**config.mk**
```make
export PLATFORM = ihp-sg13g2
export DESIGN_NAME = f2_window_reader
export DESIGN_NICKNAME = d
export VERILOG_FILES = /design/src/rtl/lenet_pkg.sv /design/src/rtl/f2_tap_fifo.sv /design/src/rtl/f2_window_reader.sv
export SDC_FILE = /design/constraint.sdc
export NUM_CORES = 1
export LEC_CHECK = 0
export ABC_AREA = 1
export BUFFER_PORTS_ARGS = -buffer_cell sg13g2_buf_4
export CORE_MARGIN = 22
export CORE_UTILIZATION = 35
export CTS_CLUSTER_SIZE = 7
export DETAILED_ROUTE_END_ITERATION = 7
export PLACE_DENSITY = 0.63
export SYNTH_ARGS = -nofsm -noshare
export SYNTH_HDL_FRONTEND = slang
export SYNTH_SLANG_ARGS = --single-unit
```
**constraint.sdc**
```tcl
create_clock -name clk -period 4.5 [get_ports clk]
set_input_delay 0.225 -clock clk [delete_from_list [all_inputs] [get_ports clk]]
set_output_delay 0.225 -clock clk [all_outputs]
set_load 0.01 [all_outputs]
```
**src/rtl/lenet_pkg.sv**
```systemverilog
// Shared constants and types for the LeNet S2->C3 datapath.
// Latency: n/a (package only).
// Backpressure: n/a (package only).
//
// F2_*  : S2 feature-map buffer geometry (14x14, 6 channels, 16b samples).
// C3_*  : C3 kernel size and resulting output grid edge.
package lenet_pkg;

  localparam int F2_W   = 14;
  localparam int F2_CH  = 6;
  localparam int C3_K   = 5;
  localparam int C3_OUT = F2_W - C3_K + 1;
  localparam int F2_DW  = 16;
  localparam int F2_AW  = 10;

  typedef enum logic [1:0] {
    ST_IDLE  = 2'd0,
    ST_RUN   = 2'd1,
    ST_DRAIN = 2'd2
  } rd_state_t;

  // Per-beat markers that travel with the data from address issue to output.
  typedef struct packed {
    logic tap_last;
    logic frame_last;
  } tap_tag_t;

endpackage

```
**src/rtl/f2_tap_fifo.sv**
```systemverilog
// Two-entry FIFO holding tap beats (data + tags) between the RAM and the consumer.
// Latency: written entry is visible on dout the cycle after push when empty.
// Backpressure: caller must not push when full unless popping in the same cycle.
//
// Ports: clk, rst (async, active high), push/din, pop, dout (head entry),
//        count (0..2), empty, full.
module f2_tap_fifo #(
  parameter int W = 98
) (
  input  logic         clk,
  input  logic         rst,
  input  logic         push,
  input  logic [W-1:0] din,
  input  logic         pop,
  output logic [W-1:0] dout,
  output logic [1:0]   count,
  output logic         empty,
  output logic         full
);

  logic [W-1:0] mem_q [2];
  logic         wr_ptr_q;
  logic         rd_ptr_q;

  always_ff @(posedge clk or posedge rst) begin
    if (rst) begin
      mem_q[0] <= '0;
      mem_q[1] <= '0;
      wr_ptr_q <= 1'b0;
      rd_ptr_q <= 1'b0;
      count    <= 2'd0;
    end else begin
      // A push while full only happens together with a pop; the slot being
      // overwritten is then the head that leaves on this same edge.
      if (push) begin
        mem_q[wr_ptr_q] <= din;
        wr_ptr_q        <= ~wr_ptr_q;
      end
      if (pop) begin
        rd_ptr_q <= ~rd_ptr_q;
      end
      case ({push, pop})
        2'b10:   count <= count + 2'd1;
        2'b01:   count <= count - 2'd1;
        default: count <= count;
      endcase
    end
  end

  // Head stays put until popped, so outputs are stable under backpressure.
  assign dout  = mem_q[rd_ptr_q];
  assign empty = (count == 2'd0);
  assign full  = (count == 2'd2);

endmodule

```
**src/rtl/f2_window_reader.sv**
```systemverilog
// Reads the S2 map and streams 5x5 C3 receptive-field taps, 6 channels per beat.
// Latency: start edge E0 -> f2_raddr valid after E0 -> beat in FIFO at E2 -> tap_valid.
// Backpressure: tap_valid/tap_ready; outputs frozen while stalled, reads throttled.
//
// Ports: clk, rst (async, active high); start/busy/done frame control;
//        f2_raddr + f2_n_rdata (n=1..6) to the synchronous RAM;
//        tap_n_data, tap_valid, tap_ready, tap_last, frame_last to the MAC array.
module f2_window_reader
  import lenet_pkg::*;
#(
  parameter int IMG_W = F2_W,
  parameter int K     = C3_K,
  parameter int DW    = F2_DW,
  parameter int AW    = F2_AW
) (
  input  logic          clk,
  input  logic          rst,
  input  logic          start,
  output logic          busy,
  output logic          done,
  output logic [AW-1:0] f2_raddr,
  input  logic [DW-1:0] f2_1_rdata,
  input  logic [DW-1:0] f2_2_rdata,
  input  logic [DW-1:0] f2_3_rdata,
  input  logic [DW-1:0] f2_4_rdata,
  input  logic [DW-1:0] f2_5_rdata,
  input  logic [DW-1:0] f2_6_rdata,
  output logic [DW-1:0] tap_1_data,
  output logic [DW-1:0] tap_2_data,
  output logic [DW-1:0] tap_3_data,
  output logic [DW-1:0] tap_4_data,
  output logic [DW-1:0] tap_5_data,
  output logic [DW-1:0] tap_6_data,
  output logic          tap_valid,
  input  logic          tap_ready,
  output logic          tap_last,
  output logic          frame_last
);

  localparam int OUT = IMG_W - K + 1;
  localparam int RCW = (OUT > 1) ? $clog2(OUT) : 1;
  localparam int KW  = (K > 1) ? $clog2(K) : 1;
  localparam int FW  = F2_CH * DW + 2;

  localparam logic [RCW-1:0] RC_MAX   = RCW'(OUT - 1);
  localparam logic [KW-1:0]  K_MAX    = KW'(K - 1);
  localparam logic [AW-1:0]  ROW_STEP = AW'(IMG_W);

  rd_state_t state_q, state_d;

  logic [RCW-1:0] r_q, c_q;
  logic [KW-1:0]  kr_q, kc_q;
  logic [AW-1:0]  win_base_q;   // r*IMG_W
  logic [AW-1:0]  tap_base_q;   // (r+kr)*IMG_W

  // Two read stages: address registered (a), then RAM output valid (d).
  logic     inflight_a_q, inflight_d_q;
  tap_tag_t tag_a_q, tag_d_q, issue_tag, head_tag;

  logic          issue, finish, pop, push, room, drain_done;
  logic          win_end, frame_end;
  logic [2:0]    outstanding;
  logic [1:0]    fifo_cnt;
  logic          fifo_empty, fifo_full;
  logic [FW-1:0] fifo_din, fifo_dout;

  assign pop       = tap_valid && tap_ready;
  assign push      = inflight_d_q && (!fifo_full || pop);
  assign win_end   = (kr_q == K_MAX) && (kc_q == K_MAX);
  assign frame_end = win_end && (r_q == RC_MAX) && (c_q == RC_MAX);
  assign issue_tag = '{tap_last: win_end, frame_last: frame_end};

  // The RAM output register is a third storage slot: when the FIFO is full the
  // data stage simply waits, and since no new address is issued meanwhile the
  // RAM keeps re-reading the same word. So up to 3 beats may be outstanding.
  assign outstanding = 3'(fifo_cnt) + 3'(inflight_a_q) + 3'(inflight_d_q);
  assign room        = (outstanding - 3'(pop)) < 3'd3;
  assign drain_done  = !inflight_a_q && !inflight_d_q && (fifo_cnt == {1'b0, pop});

  always_comb begin
    state_d = state_q;
    issue   = 1'b0;
    finish  = 1'b0;
    case (state_q)
      ST_IDLE: begin
        // done is high only in the first IDLE cycle; start is ignored there.
        if (start && !done) begin
          issue   = 1'b1;
          state_d = ST_RUN;
        end
      end
      ST_RUN: begin
        if (room) begin
          issue = 1'b1;
          if (frame_end) state_d = ST_DRAIN;
        end
      end
      ST_DRAIN: begin
        if (drain_done) begin
          finish  = 1'b1;
          state_d = ST_IDLE;
        end
      end
      default: state_d = ST_IDLE;
    endcase
  end

  always_ff @(posedge clk or posedge rst) begin
    if (rst) begin
      state_q <= ST_IDLE;
      done    <= 1'b0;
    end else begin
      state_q <= state_d;
      done    <= finish;
    end
  end

  assign busy = (state_q != ST_IDLE);

  // Scan counters and address: addr = tap_base + c + kc, all incremental.
  always_ff @(posedge clk or posedge rst) begin
    if (rst) begin
      r_q        <= '0;
      c_q        <= '0;
      kr_q       <= '0;
      kc_q       <= '0;
      win_base_q <= '0;
      tap_base_q <= '0;
      f2_raddr   <= '0;
    end else if (issue) begin
      f2_raddr <= tap_base_q + AW'(c_q) + AW'(kc_q);
      if (kc_q != K_MAX) begin
        kc_q <= kc_q + KW'(1);
      end else begin
        kc_q <= '0;
        if (kr_q != K_MAX) begin
          kr_q       <= kr_q + KW'(1);
          tap_base_q <= tap_base_q + ROW_STEP;
        end else begin
          kr_q <= '0;
          if (c_q != RC_MAX) begin
            c_q        <= c_q + RCW'(1);
            tap_base_q <= win_base_q;
          end else begin
            c_q <= '0;
            if (r_q != RC_MAX) begin
              r_q        <= r_q + RCW'(1);
              win_base_q <= win_base_q + ROW_STEP;
              tap_base_q <= win_base_q + ROW_STEP;
            end else begin
              // Frame complete: counters wrap so the next start begins at 0.
              r_q        <= '0;
              win_base_q <= '0;
              tap_base_q <= '0;
            end
          end
        end
      end
    end
  end

  always_ff @(posedge clk or posedge rst) begin
    if (rst) begin
      inflight_a_q <= 1'b0;
      inflight_d_q <= 1'b0;
      tag_a_q      <= '0;
      tag_d_q      <= '0;
    end else begin
      inflight_a_q <= issue;
      if (issue) tag_a_q <= issue_tag;
      // The data stage only holds while the FIFO is full, which also blocks
      // issue, so the address stage is empty whenever it holds.
      if (!inflight_d_q || push) begin
        inflight_d_q <= inflight_a_q;
        tag_d_q      <= tag_a_q;
      end
    end
  end

  assign fifo_din = {f2_6_rdata, f2_5_rdata, f2_4_rdata,
                     f2_3_rdata, f2_2_rdata, f2_1_rdata, tag_d_q};

  f2_tap_fifo #(
    .W(FW)
  ) u_fifo (
    .clk  (clk),
    .rst  (rst),
    .push (push),
    .din  (fifo_din),
    .pop  (pop),
    .dout (fifo_dout),
    .count(fifo_cnt),
    .empty(fifo_empty),
    .full (fifo_full)
  );

  assign {tap_6_data, tap_5_data, tap_4_data,
          tap_3_data, tap_2_data, tap_1_data} = fifo_dout[FW-1:2];
  assign head_tag   = tap_tag_t'(fifo_dout[1:0]);
  assign tap_valid  = !fifo_empty;
  assign tap_last   = tap_valid && head_tag.tap_last;
  assign frame_last = tap_valid && head_tag.frame_last;

endmodule

```
==> results of run 1 <==
## worst max-delay path, stage by stage (launching register included)
cell and delay (ns):
dfrbpq_1 0.24, buf_1 0.21, buf_1 0.21, buf_1 0.18, buf_1 0.22, buf_1 0.21, mux2_1 0.20, buf_4 0.08
## per-stage QoR
step	utilization, %	setup WS [ns]
2_1_floorplan	-	1.90
3_3_place_gp	40.7	2.49
3_5_place_dp	40.7	2.41
4_1_cts	44.1	2.30
5_1_grt	44.1	2.21
6_report	44.1	2.42
## cell type report
class | instances | area [um2]
Clock buffer | 50 | 2070
Clock inverter | 1 | 5.44
Fill cell | 3605 | 33900
Inverter | 151 | 846
Multi-Input combinational cell | 769 | 7510
Sequential cell | 253 | 12400
Timing Repair Buffer | 340 | 3990
## cell usage in the layout, fill, tap and decap left out, types with 17 or more instances in the layout
master,instances
nand2_1,272
inv_1,145
buf_1,130
a21oi_1,28
dfrbpq_1,253
xnor2_1,17
nor2_1,29
o21ai_1,240
mux2_1,96
buf_4,210
nand3_1,27
buf_16,41
## state kept, by name, summed over array words and instances (netlist names)
register and flops:
f2_raddr 10, u_fifo.mem_q 196, inflight_a_q 1, state_q 2, u_fifo.count 2, inflight_d_q 1, c_q 4, r_q 4
kc_q 3, kr_q 3, tap_base_q 10, tag_a_q 2, u_fifo.rd_ptr_q 1, u_fifo.wr_ptr_q 1, done 1, fifo_din 2
win_base_q 10
## worst paths after layout
| check | end | slack [ns] |
|---|---|---|
| min | u_fifo.mem_q[158]$_DFFE_PP0P_ | 0.12 |
| max | tap_3_data[14] | 2.42 |
| min reg2reg | done$_DFF_PP0_ | 0.25 |
| max reg2reg | u_fifo.mem_q[125]$_DFFE_PP0P_ | 2.52 |
| max in group asynchronous | u_fifo.mem_q[181]$_DFFE_PP0P_ | 3.04 |
| min in group asynchronous | u_fifo.mem_q[120]$_DFFE_PP0P_ | 0.22 |
## layer usage
| layer | GRT usage (%) | part of all wire (%) |
|---|---|---|
| Metal5 | 0 | 0 |
| Metal4 | 0 | 0.40 |
| Metal2 | 15.7 | 53 |
| Metal3 | 11.0 | 46 |
## report_power, final
part	switching, uW	total (uW)	internal [uW]
registers	356	4840	4480
clock network	707	2170	1460
logic	1730	3360	1630
## cells by family (layout without fill, tap and decap cells)
logic type | count (synthesis) | count (layout)
buffers and inverters | 224 | 542
xor gates and xnor gates | 22 | 22
and+or+nand+nor | 380 | 380
AOI/OAI and AO/OA | 271 | 271
DFF | 253 | 253
muxes | 96 | 96
==> qor.csv, run 1 <==
stage;metric;value;unit
placed_design;place_area;24700;um2
final_layout;final_cells;1564;
status;outcome;finished clean;
timing;relSlewSlack;85.7;%
timing;worstMarginPinSlew;0.358;ns
synth;syn_area_per_cell;17.2;um2
cts;path_clk_slew;0.02;ns
global_route;grt_overflow;0;
synth;synthSimpleGateAreaFrac;13.9;%
timing;fanout_violations;0;
synth;synth_seq_area_share;57.8;%
timing;tns;0;ns
synth;synth_top_area_share;57.8;%
timing;final_max_slew_viol_count;0;
cts;cts_resized;0;
synth;netlist_area;21500;um2
placed_design;io_buffers;210;
synth;syn_inst;1246;
die;initial_utilization;35.3;%
die;core_area;60700;um2
global_route;grt_pass1_wl;66.1;mm
final_layout;antenna_cells;0;
synth;yosysTopAreaCell;dfrbpq_1;
cts;ctsHoldBuffers;0;
detailed_routing;wl_per_cell;27.4;um
final_layout;drive_gt1_share;18.4;%
synth;synth_nets;1346;
worst_setup_path;r2r_start;u_fifo.count[0]$_DFFE_PP0P_;
synth;ys_types;30;
cts;cts.sinks;253;
power_and_ir_drop;p_leak;2.31;uW
detailed_routing;route.metal4.wl;171;um
cts;insertion_delay;0.31;ns
global_route;grt_pass1_vias;9568;
synth;yosysWarnings;1;
placed_design;placedCellCount;1513;
worst_setup_path;cp-startpoint;u_fifo.rd_ptr_q$_DFFE_PP0P_;
cts;cts_inserted_buffers;46;
timing;whs;0.115;ns
detailed_routing;routed-via-count;9042;
worst_setup_path;end_kind;output port;
cts;cts_max_level;3;
synth;synthTopCellsByArea;dfrbpq_1 (58%), o21ai_1 (10%), nand2_1 (9.2%);
die;die_w;292;um
worst_setup_path;arrival;1.85;ns
die;num_rows;65;
synth;synthMuxAreaShare;8.12;%
detailed_routing;first_iter_violations;307;
timing;fin_crit_sh;46.2;%
global_route;grtUsageTotal;6.54;%
worst_setup_path;cp_max_fo;7;
timing;hold_viol_final;0;
timing;final-setup-viol-count;0;
timing;rsz0062_at_grt;no;
detailed_routing;metal3_length;19.8;mm
min_path;hp-class;in -> reg;
cts;cts_root_buffer;buf_8;
power_and_ir_drop;vdd_drop_max;9.91;mV
detailed_routing;drt-metal2-wl;22.9;mm
die;die_h;292;um
detailed_routing;drtAntennaViolNets;0;
die;io_pins;211;
timing;fin_crit;2.08;ns
synth;synth-compound-area-share;11.5;%
job;cap_violations;0;
final_layout;syn_to_final_growth;25.0;%
placed_design;gp_congestion;0.541;
global_route;grt_start_max_net_pins;9;
worst_setup_path;start_kind;flip-flop;
min_path;hold_path_depth;3;
timing;skew;0.0123;ns
cts;cts_tree;done;
global_route;grt_antenna_before_repair;0;
synth;synthXorXnorAreaFrac;1.49;%
detailed_routing;vias_per_cell;5.78;
detailed_routing;first_pass_iters;4;
synth;ys.flop_type;dfrbpq_1;
synth;ys_top_cells_by_count;nand2_1 (272), dfrbpq_1 (253), o21ai_1 (240);
detailed_routing;totalWireLength;42.9;mm
worst_setup_path;required;4.28;ns
power_and_ir_drop;p_per_area;387;nW/um2
cts;cts_buffer_depth;3;
power_and_ir_drop;fin_total_pwr;10400;uW
synth;synth.most_common_cell;nand2_1;
min_path;worstHoldStart;f2_4_rdata[10];
worst_setup_path;rr_worst_depth;11;
synth;synth_comb_area_leader;simple AND/OR/NAND/NOR gates;
timing;timing.fmax;481;MHz
synth;ys_seq_elements;253;
cts;cts_setup_buffers;0;
die;die_area;85000;um2
worst_setup_path;path_class;reg -> out;
final_layout;nets;1661;
final_layout;stdcell_area;26800;um2
detailed_routing;route.detailed.drc;0;
placed_design;place_hpwl;33.8;mm
die;tap_cells;0;
Power figures use the tool's default switching activity.
==> run 2, diff against run 1 <==
--- a/config.mk
+++ b/config.mk
@@ -5,13 +5,13 @@
 export SDC_FILE = /design/constraint.sdc
 export NUM_CORES = 1
 export LEC_CHECK = 0
-export ABC_AREA = 1
+export ABC_AREA = 0
 export BUFFER_PORTS_ARGS = -buffer_cell sg13g2_buf_4
 export CORE_MARGIN = 22
 export CORE_UTILIZATION = 35
 export CTS_CLUSTER_SIZE = 7
 export DETAILED_ROUTE_END_ITERATION = 7
-export PLACE_DENSITY = 0.63
+export PLACE_DENSITY = 0.61
 export SYNTH_ARGS = -nofsm -noshare
 export SYNTH_HDL_FRONTEND = slang
 export SYNTH_SLANG_ARGS = --single-unit
==> constraint.sdc (replaced) <==
create_clock -name clk -period 2.1 [get_ports clk]
set_input_delay 0.105 -clock clk [delete_from_list [all_inputs] [get_ports clk]]
set_output_delay 0.105 -clock clk [all_outputs]
set_load 0.01 [all_outputs]
==> qor.csv, run 2 <==
stage;metric;value;unit;change
detailed_routing;first_iter_violations;248;;was 307
global_route;grt_pass1_wl;66.7;mm;was 66.1 mm
synth;synthTopCellsByArea;dfrbpq_1 (58%), mux2_1 (25%), o21ai_1 (2.4%);;was dfrbpq_1 (58%), o21ai_1 (10%), nand2_1 (9.2%)
synth;synthMuxAreaShare;25.0;%;was 8.12%
global_route;grt_antenna_before_repair;0;;unchanged
min_path;worstHoldStart;tap_ready;;was f2_4_rdata[10]
worst_setup_path;slowest_stage;o21ai_1;;was dfrbpq_1
timing;final-setup-viol-count;0;;unchanged
timing;fanout_violations;0;;unchanged
die;die_area;85300;um2;was 85000 um2
cts;ctsHoldBuffers;96;;was 0
worst_setup_path;end_kind;flip-flop;;was output port
timing;final_max_slew_viol_count;0;;unchanged
timing;relSlewSlack;86.2;%;was 85.7%
synth;ys.flop_type;dfrbpq_1;;unchanged
synth;synth_seq_area_share;57.5;%;was 57.8%
cts;cts_setup_buffers;0;;unchanged
cts;cts_resized;0;;unchanged
global_route;grt_start_max_net_pins;9;;unchanged
worst_setup_path;cpMostUsedCell;buf_1;;unchanged
global_route;grt_overflow;0;;unchanged
placed_design;io_buffers;210;;unchanged
synth;ys_seq_elements;253;;unchanged
synth;synth_top_area_share;57.5;%;was 57.8%
detailed_routing;vias_per_cell;6.02;;was 5.78
synth;ys_top_cells_by_count;mux2_1 (297), dfrbpq_1 (253), o21ai_1 (56);;was nand2_1 (272), dfrbpq_1 (253), o21ai_1 (240)
die;die_w;292;um;about the same
final_layout;drive_gt1_share;21.6;%;was 18.4%
timing;tns;0;ns;unchanged
cts;cts_inserted_buffers;46;;unchanged
final_layout;layout_common_cells;mux2_1 (297), dfrbpq_1 (253), buf_4 (211), buf_1 (98), dlygate4sd3_1 (96);;was nand2_1 (272), dfrbpq_1 (253), o21ai_1 (240), buf_4 (210), inv_1 (145)
synth;synthSimpleGateAreaFrac;7.18;%;was 13.9%
detailed_routing;drtAntennaViolNets;0;;unchanged
final_layout;final_common_cell;mux2_1;;was nand2_1
worst_setup_path;r2r_start;inflight_d_q$_DFFE_PP0P_;;was u_fifo.count[0]$_DFFE_PP0P_
power_and_ir_drop;p_leak;2.30;uW;was 2.31 uW
detailed_routing;routed-via-count;8118;;was 9042
final_layout;nets;1446;;was 1661
final_layout;syn_to_final_growth;32.2;%;was 25.0%
worst_setup_path;cp-startpoint;inflight_d_q$_DFFE_PP0P_;;was u_fifo.rd_ptr_q$_DFFE_PP0P_
timing;fin_crit;1.73;ns;
synth;synth_comb_area_leader;multiplexers;;was simple AND/OR/NAND/NOR gates
timing;skew;0.0116;ns;was 0.0123 ns
die;die_h;292;um;about the same
synth;yosysTopAreaCell;dfrbpq_1;;unchanged
worst_setup_path;arrival;1.91;ns;was 1.85 ns
timing;fin_crit_sh;82.3;%;
detailed_routing;top_layer;Metal4;;unchanged
synth;ys_types;33;;was 30
cts;cts_tree;done;;unchanged
synth;synth-compound-area-share;4.64;%;was 11.5%
die;num_rows;65;;unchanged
detailed_routing;route.detailed.drc;0;;unchanged
worst_setup_path;cp_cell_sequence;a21oi_1 > o21ai_1 > a221oi_1 > o21ai_1 > buf_2 > buf_1 > buf_1 > buf_1 > nand2_1 > nand3_1;;was buf_1 > buf_1 > buf_1 > buf_1 > buf_1 > mux2_1 > buf_4
timing;hold_viol_final;0;;unchanged
synth;syn_inst;949;;was 1246
final_layout;largest_register_ffs;196;;unchanged
timing;rsz0062_at_grt;no;;unchanged
placed_design;place_hpwl;33.7;mm;was 33.8 mm
final_layout;final_core_util;46.8;%;was 44.1%
die;io_pins;211;;unchanged
synth;yosysWarnings;1;;unchanged
synth;netlist_area;21500;um2;about the same
final_layout;top_register;u_fifo.mem_q;;unchanged
detailed_routing;first_pass_iters;4;;unchanged
global_route;grtUsageTotal;6.69;%;was 6.54%
global_route;grt_pass1_vias;9238;;was 9568
worst_setup_path;critical-path-max-stage-delay;0.28;ns;was 0.24 ns
synth;synth_nets;1049;;was 1346
cts;cts.sinks;253;;unchanged
die;tap_cells;0;;unchanged
power_and_ir_drop;p_per_area;830;nW/um2;was 387 nW/um2
detailed_routing;metal3_length;21.3;mm;was 19.8 mm
timing;timing.fmax;579;MHz;
power_and_ir_drop;vdd_drop_max;11.3;mV;was 9.91 mV
cts;cts_root_buffer;buf_8;;unchanged
synth;syn_area_per_cell;22.7;um2;was 17.2 um2
synth;synth.most_common_cell;mux2_1;;was nand2_1
worst_setup_path;cp_max_fo;8;;was 7
worst_setup_path;start_kind;flip-flop;;unchanged
worst_setup_path;path_class;reg -> reg;;was reg -> out
cts;cts_max_level;3;;unchanged
timing;worstMarginPinSlew;0.347;ns;was 0.358 ns
detailed_routing;drt-metal2-wl;22.4;mm;was 22.9 mm
synth;synthXorXnorAreaFrac;1.68;%;was 1.49%
placed_design;gp_congestion;0.553;;was 0.541
die;initial_utilization;35.4;%;was 35.3%
cts;insertion_delay;0.31;ns;about the same
die;core_area;60900;um2;was 60700 um2
detailed_routing;wl_per_cell;32.5;um;was 27.4 um
detailed_routing;route.metal4.wl;170;um;was 171 um
cts;cts_buffer_depth;3;;unchanged
status;outcome;finished clean;;unchanged
cts;path_clk_slew;0.02;ns;about the same
final_layout;antenna_cells;0;;unchanged
min_path;hp-class;in -> reg;;unchanged
worst_setup_path;required;2.28;ns;was 4.28 ns
job;cap_violations;0;;unchanged
detailed_routing;totalWireLength;43.8;mm;was 42.9 mm
==> run 2: cell count changes in the layout (fill, tap and decap cells not counted), moves of 7 or more <==
cell | previous run | this run
nand2_1 | 272 | 40
mux2_1 | 96 | 297
o21ai_1 | 240 | 56
inv_1 | 145 | 22
dlygate4sd3_1 | 0 | 96
buf_1 | 130 | 98
buf_2 | 0 | 22
nand2_2 | 13 | 0
a21o_1 | 3 | 14
nand2b_1 | 5 | 15
a21oi_1 | 28 | 21
==> run 2: final cells by class <==
type,instances,area (um2)
clock buffers,50,2070
multi-input cells,594,8300
clock inverters,1,5.44
fillers,3296,32400
inverters,22,125
flip-flops and latches,253,12400
repair buffers,429,5590
==> run 2: worst paths after layout <==
path,slack [ns],to,cells after the start
worst max-delay path,0.37,f2_raddr[4]$_DFFE_PP0P_,10
worst min-delay path,0.02,u_fifo.rd_ptr_q$_DFFE_PP0P_,3
worst max register to register,0.37,f2_raddr[4]$_DFFE_PP0P_,10
worst min register to register,0.27,win_base_q[0]$_DFFE_PP0P_,2
max in group asynchronous,1.33,u_fifo.mem_q[91]$_DFFE_PP0P_,5
min in group asynchronous,0.20,u_fifo.mem_q[83]$_DFFE_PP0P_,3
==> run 2: power by group <==
group          total [uW]  switching, uW  internal (uW)
sequential          10500            842           9700
clock                4650           1510           3140
combinational        8460           3490           4970
total               23700           5840          17800
==> run 2: critical path, delay by kind of cell, from the launching register on <==
family,cells,cell delay [ns]
buf+inv,4,0.66
compound gates,4,0.59
flops,1,0.24
simple gates,2,0.12
==> run 2: through the flow <==
stage / hold slack, ns / power [uW] / instance area (um2) / std cells / setup slack, ns
2_1_floorplan: 0.234 / 15700 / 21500 / 949 / 0.675
3_3_place_gp: 0.260 / 19000 / 24800 / 1200 / 0.409
3_5_place_dp: 0.263 / 19000 / 24800 / 1202 / 0.332
4_1_cts: 0.000236 / 23900 / 28500 / 1349 / 0.323
5_1_grt: 0.000982 / 24800 / 28500 / 1349 / 0.200
6_report: 0.0235 / 23700 / 28500 / 1349 / 0.372
==> run 2: cell families (layout without fill, tap and decap cells) <==
| kind of cell | count (synthesis) | after routing |
|---|---|---|
| AO/OA/AOI/OAI | 101 | 101 |
| XOR/XNOR | 25 | 25 |
| buffers and inverters | 102 | 502 |
| flip-flops | 253 | 253 |
| multiplexers | 297 | 297 |
| AND/OR/NAND/NOR | 171 | 171 |
==> run 2: per-layer routing <==
metal / up-vias / global-route usage [%]
Metal4: 0 / 0
Metal3: 28 / 11.8
Metal2: 3756 / 15.3
Metal5: - / 0
Metal1: 4334 / -
